**src/rtl/mem_arbiter.sv**
```systemverilog
// Two-requester round-robin arbiter for a single asynchronous-strobe memory unit.
// Define MEM_ARB_LOCK_EN to add LOCK0/LOCK1 inputs that let an owner keep the port across transfers.
module mem_arbiter #(
  parameter int ADDR_WIDTH = 20,
  parameter int DATA_WIDTH = 8
) (
  input  logic                  CLK,
  input  logic                  RESET_N,
  input  logic                  REQ0,
  input  logic                  REQ1,
  input  logic                  WE0,
  input  logic                  WE1,
  input  logic [ADDR_WIDTH-1:0] ADDR0,
  input  logic [ADDR_WIDTH-1:0] ADDR1,
  input  logic [DATA_WIDTH-1:0] WDATA0,
  input  logic [DATA_WIDTH-1:0] WDATA1,
`ifdef MEM_ARB_LOCK_EN
  input  logic                  LOCK0,
  input  logic                  LOCK1,
`endif
  input  logic [DATA_WIDTH-1:0] MEM_RDATA,
  output logic                  GNT0,
  output logic                  GNT1,
  output logic                  DONE0,
  output logic                  DONE1,
  output logic [DATA_WIDTH-1:0] RDATA,
  output logic                  MEM_CS,
  output logic                  MEM_RD_N,
  output logic                  MEM_WR_N,
  output logic [ADDR_WIDTH-1:0] MEM_ADDR,
  output logic [DATA_WIDTH-1:0] MEM_WDATA,
  output logic                  MEM_WDATA_OE
);

  typedef enum logic [1:0] {IDLE, ISSUE, XFER, RECOVER} state_t;

  state_t                state;
  state_t                next_state;
  logic                  owner;
  logic                  last;
  logic                  we_q;
  logic [ADDR_WIDTH-1:0] addr_q;
  logic [DATA_WIDTH-1:0] wdata_q;
  logic [DATA_WIDTH-1:0] rdata_q;
  logic                  win;
`ifdef MEM_ARB_LOCK_EN
  logic                  lock_flag;
  logic                  lock_hold;
`endif

  // Winner of the IDLE arbitration; on a tie the requester that did not go last wins.
  always_comb begin
    win = ~last;
    if (REQ0 && !REQ1) win = 1'b0;
    else if (REQ1 && !REQ0) win = 1'b1;
`ifdef MEM_ARB_LOCK_EN
    lock_hold = lock_flag && (last ? REQ1 : REQ0);
    if (lock_hold) win = last;
`endif
  end

  always_ff @(posedge CLK) begin
    if (!RESET_N) state <= IDLE;
    else          state <= next_state;
  end

  always_comb begin
    next_state   = state;
    GNT0         = 1'b0;
    GNT1         = 1'b0;
    DONE0        = 1'b0;
    DONE1        = 1'b0;
    MEM_CS       = 1'b0;
    MEM_RD_N     = 1'b1;
    MEM_WR_N     = 1'b1;
    MEM_ADDR     = '0;
    MEM_WDATA    = '0;
    MEM_WDATA_OE = 1'b0;
    case (state)
      IDLE: begin
        if (REQ0 || REQ1) next_state = ISSUE;
      end
      ISSUE: begin
        next_state   = XFER;
        GNT0         = ~owner;
        GNT1         = owner;
        MEM_CS       = 1'b1;
        MEM_RD_N     = we_q;
        MEM_WR_N     = ~we_q;
        MEM_ADDR     = addr_q;
        MEM_WDATA_OE = we_q;
        MEM_WDATA    = we_q ? wdata_q : '0;
      end
      XFER: begin
        next_state   = RECOVER;
        GNT0         = ~owner;
        GNT1         = owner;
        MEM_ADDR     = addr_q;
        MEM_WDATA_OE = we_q;
        MEM_WDATA    = we_q ? wdata_q : '0;
      end
      RECOVER: begin
        next_state = IDLE;
        GNT0       = ~owner;
        GNT1       = owner;
        DONE0      = ~owner;
        DONE1      = owner;
        MEM_ADDR   = addr_q;
      end
      default: next_state = IDLE;
    endcase
  end

  // Transfer context is latched at arbitration so requesters may change inputs once DONE is seen.
  always_ff @(posedge CLK) begin
    if (!RESET_N) begin
      owner     <= 1'b0;
      last      <= 1'b1;
      we_q      <= 1'b0;
      addr_q    <= '0;
      wdata_q   <= '0;
      rdata_q   <= '0;
`ifdef MEM_ARB_LOCK_EN
      lock_flag <= 1'b0;
`endif
    end else begin
      case (state)
        IDLE: begin
          if (REQ0 || REQ1) begin
            owner   <= win;
            we_q    <= win ? WE1 : WE0;
            addr_q  <= win ? ADDR1 : ADDR0;
            wdata_q <= win ? WDATA1 : WDATA0;
          end
`ifdef MEM_ARB_LOCK_EN
          if (!lock_hold) lock_flag <= 1'b0;
`endif
        end
        XFER: begin
          if (!we_q) rdata_q <= MEM_RDATA;
        end
        RECOVER: begin
          last <= owner;
`ifdef MEM_ARB_LOCK_EN
          lock_flag <= owner ? LOCK1 : LOCK0;
`endif
        end
        default: ;
      endcase
    end
  end

  assign RDATA = rdata_q;

endmodule
```
**config.mk**
```make
export PLATFORM = ihp-sg13g2
export DESIGN_NAME = mem_arbiter
export DESIGN_NICKNAME = d
export VERILOG_FILES = /design/src/rtl/mem_arbiter.sv
export SDC_FILE = /design/constraint.sdc
export NUM_CORES = 1
export LEC_CHECK = 0
export BUFFER_PORTS_ARGS = -buffer_cell sg13g2_buf_4
export CAP_MARGIN = 5
export CORE_ASPECT_RATIO = 1.2
export CORE_UTILIZATION = 35
export DETAILED_ROUTE_END_ITERATION = 10
export MAX_ROUTING_LAYER = Metal4
export PLACE_DENSITY = 0.71
export SLEW_MARGIN = 5
export SYNTH_ARGS = -nofsm -noshare
export SYNTH_HDL_FRONTEND = slang
export SYNTH_SLANG_ARGS = --single-unit
```
**constraint.sdc**
```tcl
create_clock -name CLK -period 0.9 [get_ports CLK]
set_input_delay 0.135 -clock CLK [delete_from_list [all_inputs] [get_ports CLK]]
set_output_delay 0.135 -clock CLK [all_outputs]
set_load 0.01 [all_outputs]
```
Yosys cells after proc, flatten, opt, wreduce, memory -nomap -nowiden
Cells that the tools add are included.

operators by class
  multiplexer cells = 18
  eq/ne operators = 4
  bitwise operators = 3
  reductions and logical operators = 10

operators with widths
  operator            number
  $mux 20             2
  $mux 8              3
  $mux 1              11
  $pmux 2 s4          1
  $eq 2x2->1 const B  2
  $reduce_and 2->1    2
  $not 1->1           3
  $reduce_or 3->1     1
  $eq 2x1->1 const B  1
  $logic_and 1x1->1   2
  $logic_not 1->1     2
  $logic_not 2->1     1
  $mux 2              1
  $ne 2x2->1 const B  1
  $reduce_or 2->1     1
  $logic_or 1x1->1    1

storage, ports and cells
  input bits = 70
  output and inout bits = 44
  word-level logic and storage cells = 42
  flip-flop bits (word level) = 41

Longest topological paths before layout
Gate-level depths: netlist of the first run.

  depth in word-level cells = 5
  gate-level depth with buffers = 6
  mapped depth without buffers = 4

Worst setup path after synthesis of the first run
OpenSTA, ideal clock, no wires.

  kind = register to register
  start = reg state[1]
  end = reg rdata_q[1] (netlist: RDATA[1])
  clock period less this slack = 0.939 ns
  required time = 0.783 ns
  library setup time = 0.117 ns
  setup slack = -0.039 ns
  arrival = 0.822 ns
  path buffers = 0
  cell stages (with the launch flop) = 5
  path through = dfrbpq_1 inv_1 nor3_2 mux2_1 and2_1

between the ends
  cells in the longest elaborated chain, start to end = 2

ends and longest elaborated chain
  element                            line  text
  from (decl)                        37    state_t state;
  from (signal assigned)             64    else state <= next_state;
  $eq 2x2->1                         127   case (state)
  $reduce_and 2->1 (no source line)  -
  to (signal assigned)               122   rdata_q <= '0;
  to (signal assigned)               140   if (!we_q) rdata_q <= MEM_RDATA;
  to (decl)                          44    logic [DATA_WIDTH-1:0] rdata_q;

Every way passes these cells.
A chain may end at the register's enable or synchronous reset.

Worst setup path after layout of the first run
  start = reg state[1]
  end = out MEM_WDATA[3]

between the ends
  cells in the longest elaborated chain, start to end = 3
  elaborated cells between the ends (all ways) = 4
  those cells by class = 2 x eq/ne; 1 x mux; 1 x reduce/logical

ends and longest elaborated chain
  element                                          line  text
  $eq 2x2->1 / $eq 2x1->1 (equally long branches)  79    case (state)
  $reduce_or 2->1 (no source line) (*)             -
  $mux 8 (*)                                       -
  to (decl)                                        31    output logic [DATA_WIDTH-1:0] MEM_WDATA,

Mark *: on every way between the ends. The rest lies on a longest branch, timed or not.

==> reports/metrics.yaml, run 1 <==
hold_viol: 0
n_tap_cell: 0
area_growth_pct: 76.2
synth_xor_area_share_pct: 0.372
drv_slew: 0
final_common_cell: "buf_4"
yosys_warnings: 1
drt_iter0_drc: 108
worstSetupStartpoint: "state[1]$_SDFFE_PN0P_"
tritoncts: "done"
ant_nets: 0
ff2ff_path_depth: 8
r2r-end: "addr_q[2]$_SDFFE_PN0P_"
whs_endpoint: "addr_q[0]$_SDFFE_PN0P_"
synthSimpleGateAreaFrac_pct: 18.5
cp_num_buf_inv: 2
synth_area_leaders: "dfrbpq_1, a21oi_1, o21ai_1"
grt_pass1_vias: 2512
crit_chain: "xor2_1, and2_2, buf_8, and2_1, buf_4"
antenna_found_initial: 0
ys_ff_latch: 41
synth.avg_cell_area_um2: 15.7
clk_latency_ps: 220
cap_violations: 0
netlist.area_leader.share_pct: 51.4
path_clk_slew_ps: 50
firstDrtPassIters: 4
dp_cells: 419
hpwl_mm: 8.46
fin_cells: 460
p_switching_mw: 1.02
grt_usage_pct: 11.1
fin_crit_sh_pct: 122
grt_overflow: 0
tightestPinTransition_ps: 170
io_buffers: 113
cp-end-kind: "primary output"
hold_slack_ps: 71.6
period_needed_ps: 1090
multi_input_area_um2: 1830
cp_slowest_stage_delay_ps: 210
setup_viol: 75
whs_path_depth: 3
start_kind: "register"
maxSlewHeadroom_pct: 93.2
wl_per_cell_um: 23.4
synth_area_um2: 3910
gp_congestion: 0.667
cp.depth: 5
yosysSeqAreaShare_pct: 51.4
die-area_um2: 19800
register_area_um2: 2010
synth_cell_types: 19
metal3WireLength_mm: 4.50
p_comb_share_pct: 26.9
fill_cells: 572
violations: "negative setup slack"
vias: 2250
synth_comb_area_leader: "compound AO/OA/AOI/OAI gates"
start_util_pct: 35.9
fp.dieH_um: 151
cp_slowest_cell: "dfrbpq_2"
cp_max_fo: 8
cts.sinks: 41
die_x_um: 131
worstSetupPathType: "reg -> out"
routed_wl_mm: 10.8
clock_power_share_pct: 16.7
leakage_nw: 312
fin_skew_ps: 3.51
r2r_start: "state[1]$_SDFFE_PN0P_"
placementRows: 30
layout_common_cells: "buf_4, a21oi_1, tiehi"
min_from: "ADDR1[0]"
ctsHoldBuffers: 0
hp-class: "in -> reg"
dr_wl_metal4_um: 319
max_clock_freq_mhz: 914
core_um2: 10900
wl_metal2_mm: 5.96
cts_buffer_depth: 2
htree_levels: 3
critical-path-top-delay-family: "simple AND/OR/NAND/NOR gates"
numCtsBuffers: 9
required_ps: 760
status: "complete, but fails checks"
root_buffer: "buf_4"
power.share.sequential_pct: 56.4
arrival_ps: 960
synthCells: 249
power_density_nw_per_um2: 718
drv_fanout: 0
setup_slack_ps: -194
grt_pass1_wl_mm: 16.9
synth.area.mux_share_pct: 4.18
rrSetupSlack_ps: -180
synth_top_area_cell: "dfrbpq_1"
vias_per_cell: 4.89
p_sw_share_pct: 20.7
antennaDiodeCount: 0
internal_power_mw: 3.92
pin_count: 114
drc_errors: 0
drive_gt1_share_pct: 41.3
grt_setup_unrepaired: "true"
grt_max_degree: 9
synth_compound_area_share_pct: 21.2
ir_worst_vdd_uv: 9620
num-nets-final: 525
[power by group through the flow]
stage	Clock [mW]	Sequential (mW)	Combinational, mW
final	0.824	2.79	1.33
after global routing	0.936	2.80	1.44
after CTS	0.850	2.78	1.32
after detailed placement	0	2.81	0.988
after global placement	0	2.81	0.979
after floorplan	0	2.80	0.461
[flip-flops by register name, indices dropped and copies added, names as in the netlist]
register / count
owner: 1
last: 1
we_q: 1
state: 2
addr_q: 20
RDATA: 8
wdata_q: 8
[kinds of logic (layout without fill, tap and decap cells)]
logic type,Yosys count,count (layout)
AND/OR/NAND/NOR,85,85
other,1,41
AO/OA/AOI/OAI,91,91
flip-flops,41,41
buffers and inverters,21,192
multiplexers,9,9
XOR/XNOR,1,1
[routing by layer]
metal / global-route usage [%] / part of all wire, % / vias up
Metal3: 11.6 / 42 / 36
Metal4: 0.520 / 3.0 / 0
Metal5: - / 0 / -
Metal1: - / - / 1252
Metal2: 20.9 / 55 / 962
[synthesized netlist by cell type (all sizes together)]
master and n:
nor2b 24, o21ai 29, buf 20, and3 1, a21oi 61, nand2 32
a21o 1, inv 1, nand2b 4, mux2 9, xor2 1, nor2 4
and2 19, tiehi 1, dfrbpq 41, nor3 1
[how the worst max path moves through the flow]
stage                        endpoint  slack [ps]
2_1_floorplan   RDATA[1]$_SDFFE_PN0P_           5
6_report                 MEM_WDATA[3]        -190
4_1_cts                  MEM_WDATA[3]        -200
5_1_grt                  MEM_WDATA[6]        -270
3_3_place_gp   addr_q[1]$_SDFFE_PN0P_         -60
3_5_place_dp   addr_q[2]$_SDFFE_PN0P_         -60
[layout make-up]
| cell class | count | share of cell area [%] |
|---|---|---|
| Inverter | 1 | 0.105 |
| Sequential cell | 41 | 29.2 |
| Tie cell | 41 | 4.32 |
| Timing Repair Buffer | 175 | 37.3 |
| Clock buffer | 9 | 1.90 |
| Clock inverter | 7 | 0.554 |
| Multi-Input combinational cell | 186 | 26.6 |
[per-stage QoR]
step	worst slack, ps	instance area (um2)	TNS, ps	total power [mW]	util, %
after floorplan	5.47	4210	0	3.26	-
after global placement	-55.2	6080	-980	3.79	55.8
after detailed placement	-58.5	6080	-1180	3.80	55.8
after CTS	-195	6850	-9620	4.95	62.9
after global routing	-268	6880	-15820	5.18	63.2
final	-194	6880	-10460	4.94	63.2
[repair_timing]
action | in CTS | in global routing
setup buffers | 28 | 5
setup endpoints to repair | 64 | 76
resized for setup | 56 | 15
pin swaps | 8 | 4
[worst min-delay path: stages]
cell	delay [ps]
buf_4	60
nand2_1	30
a21oi_1	50
(Power assumes the default switching activity.)
==> inputs of run 2 (changes only) <==
--- a/config.mk
+++ b/config.mk
@@ -8,10 +8,10 @@
 export BUFFER_PORTS_ARGS = -buffer_cell sg13g2_buf_4
 export CAP_MARGIN = 5
 export CORE_ASPECT_RATIO = 1.2
-export CORE_UTILIZATION = 35
+export CORE_UTILIZATION = 45
 export DETAILED_ROUTE_END_ITERATION = 10
 export MAX_ROUTING_LAYER = Metal4
-export PLACE_DENSITY = 0.71
+export PLACE_DENSITY = 0.83
 export SLEW_MARGIN = 5
 export SYNTH_ARGS = -nofsm -noshare
 export SYNTH_HDL_FRONTEND = slang
==> constraint.sdc (replaced) <==
create_clock -name CLK -period 1.35 [get_ports CLK]
set_input_delay 0.2025 -clock CLK [delete_from_list [all_inputs] [get_ports CLK]]
set_output_delay 0.2025 -clock CLK [all_outputs]
set_load 0.01 [all_outputs]
==> run 2 against run 1 <==
The flow now finishes without violations. Non-clock buffer count shrank 31. Critical path depth did not move. Wire length shrank 5.0%. Sequential power fell by 33%. Hold slack better by 67 ps. Global-route usage increased by 0.97 points. Via count shrank 2.4%. Cell count shrank 6.7%. Flip-flop and latch count unchanged. Core utilization is 10 points higher.
==> reports/metrics.yaml, run 2 (synthesized netlist as in run 1, its figures left out) <==
status: "finished, final reports clean"
fin_crit_sh_pct: 92.4
io_buffers: 113  # unchanged
vias_per_cell: 5.12  # +4.6%
numCtsBuffers: 9  # unchanged
tightestPinTransition_ps: 371  # +201 ps
final_common_cell: "buf_4"
drv_fanout: 0  # unchanged
vias: 2195  # -2.4%
p_sw_share_pct: 20.5  # -0.14 points
path_clk_slew_ps: 50  # about the same
tritoncts: "done"
start_kind: "register"
fp.dieH_um: 137  # -9.1%
wl_per_cell_um: 23.9  # +1.9%
core_um2: 8300  # -24%
max_clock_freq_mhz: 801
cts.sinks: 41  # unchanged
grt_setup_unrepaired: "false"
antennaDiodeCount: 0  # unchanged
cp-end-kind: "primary output"
internal_power_mw: 2.40  # -39%
grt_pass1_vias: 2296  # -8.6%
fin_setup_tns_ps: 0  # +10460 ps
clock_power_share_pct: 18.1  # +1.4 points
r2r-end: "RDATA[0]$_SDFFE_PN0P_"
firstDrtPassIters: 4  # unchanged
num-nets-final: 494  # -5.9%
required_ps: 1150  # +390 ps
die-area_um2: 16500  # -17%
p_comb_share_pct: 20.2  # -6.7 points
top_register: "addr_q"
placementRows: 26  # -13%
grt_overflow: 0  # unchanged
setup_slack_ps: 102  # +296 ps
fin_skew_ps: 5.45  # +1.94 ps
clk_latency_ps: 230  # about the same
whs_endpoint: "addr_q[8]$_SDFFE_PN0P_"
whs_path_depth: 3  # unchanged
ff2ff_path_depth: 4  # -4
ir_worst_vdd_uv: 9030  # -6.2%
grt_max_degree: 9  # unchanged
layout_common_cells: "buf_4, a21oi_1, tiehi"
power_density_nw_per_um2: 496  # -31%
cts_buffer_depth: 2  # unchanged
cp_max_fo: 8  # unchanged
place_ws_ps: 232  # +291 ps
p_switching_uw: 619  # -39%
min_from: "ADDR1[8]"
maxSlewHeadroom_pct: 85.2  # -8.0 points
root_buffer: "buf_4"
cp_slowest_stage_delay_ps: 220  # about the same
area_growth_pct: 55.8
arrival_ps: 1050  # +90 ps
grt_pass1_wl_mm: 15.6  # -7.7%
antenna_found_initial: 0  # unchanged
ctsHoldBuffers: 0  # unchanged
drt_iter0_drc: 95  # -12%
hp-class: "in -> reg"
power.share.sequential_pct: 61.7  # +5.3 points
drv_slew: 0  # unchanged
hpwl_mm: 8.55  # +1.0%
crit_chain: "nor2_2, buf_2, buf_1, nor2b_1, buf_4"
n_tap_cell: 0  # unchanged
start_util_pct: 47.0  # +11 points
setup_viol: 0  # -100%
worstSetupPathType: "reg -> out"
cp_slowest_cell: "dfrbpq_2"
drc_errors: 0  # unchanged
hold_slack_ps: 138  # +66.9 ps
routed_wl_mm: 10.2  # -5.0%
hold_viol: 0  # unchanged
drive_gt1_share_pct: 30.3  # -11 points
r2r_start: "state[1]$_SDFFE_PN0P_"
die_x_um: 120  # -8.7%
largest_reg_flops: 20  # unchanged
ant_nets: 0  # unchanged
period_needed_ps: 1250
leakage_nw: 184  # -41%
gp_congestion: 0.705  # +5.6%
htree_levels: 3  # unchanged
cap_violations: 0  # unchanged
rrSetupSlack_ps: 310  # +490 ps
fill_cells: 397  # -31%
grt_usage_pct: 12.0  # +0.97 points
pin_count: 114  # unchanged
==> run 2: cell types whose count changed in the layout (fill, tap and decap cells not counted), moves of 2 or more <==
cell / change
a21oi_1: +2
a21oi_2: -2
buf_1: +2
buf_16: -4
buf_2: -13
buf_4: +4
buf_8: -20
nor2_1: +2
nor2_2: -2
nor2b_1: +21
nor2b_2: -21
==> run 2: metrics by stage <==
| step | std cells | cell area (um2) | util [%] | power [mW] |
|---|---|---|---|---|
| floorplan | 289 | 4200 | - | 2.17 |
| detailed placement | 411 | 5890 | 71.0 | 2.49 |
| global route | 429 | 6090 | 73.3 | 3.16 |
| global placement | 411 | 5890 | 71.0 | 2.47 |
| CTS | 427 | 6070 | 73.1 | 3.04 |
| finish | 429 | 6090 | 73.3 | 3.02 |
==> run 2: worst max-delay path: cells and delay by family, from the launching register on <==
family	cells	cell delay, ps
buffers and inverters	3	420
DFF	1	220
and+or+nand+nor	2	180
==> run 2: worst max path at each step <==
stage	start	end	slack, ps	cells past startpoint
floorplan	state[1]$_SDFFE_PN0P_	RDATA[1]$_SDFFE_PN0P_	410	4
global placement	REQ0	addr_q[17]$_SDFFE_PN0P_	260	7
detailed placement	state[0]$_SDFFE_PN0P_	MEM_WDATA[3]	230	5
CTS	state[0]$_SDFFE_PN0P_	MEM_WDATA[3]	20	5
global route	state[0]$_SDFFE_PN0P_	MEM_ADDR[2]	6	5
finish	state[0]$_SDFFE_PN0P_	MEM_ADDR[2]	100	5
==> run 2: metal layers <==
layer | wire, um | track usage [%] | share of wire (%) | vias up
Metal2 | 5970 | 24.3 | 58 | 972
Metal3 | 4030 | 11.9 | 39 | 38
Metal1 | - | - | - | 1185
Metal5 | 0 | - | 0 | -
Metal4 | 247 | 0 | 2.4 | 0
==> run 2: cell type report <==
class / instances / area (um2) / share of cell area, %
Timing Repair Buffer: 144 / 1870 / 30.7
Sequential cell: 41 / 2010 / 33.1
Inverter: 1 / 5.44 / 0.0894
Clock buffer: 9 / 131 / 2.15
Tie cell: 41 / 298 / 4.89
Multi-Input combinational cell: 186 / 1730 / 28.5
Clock inverter: 7 / 38.1 / 0.626
==> run 2: timing repair <==
action,CTS,global route
gates resized for setup,2,2
setup endpoints to repair,9,11
setup buffers,0,2
hold endpoints to repair,0,0
==> run 2: power groups by stage <==
stage,Clock (mW),Combinational (mW),Sequential (mW)
finish,0.546,0.610,1.86
detailed placement,0,0.607,1.88
floorplan,0,0.305,1.86
global placement,0,0.596,1.88
global route,0.621,0.671,1.87
CTS,0.565,0.612,1.86
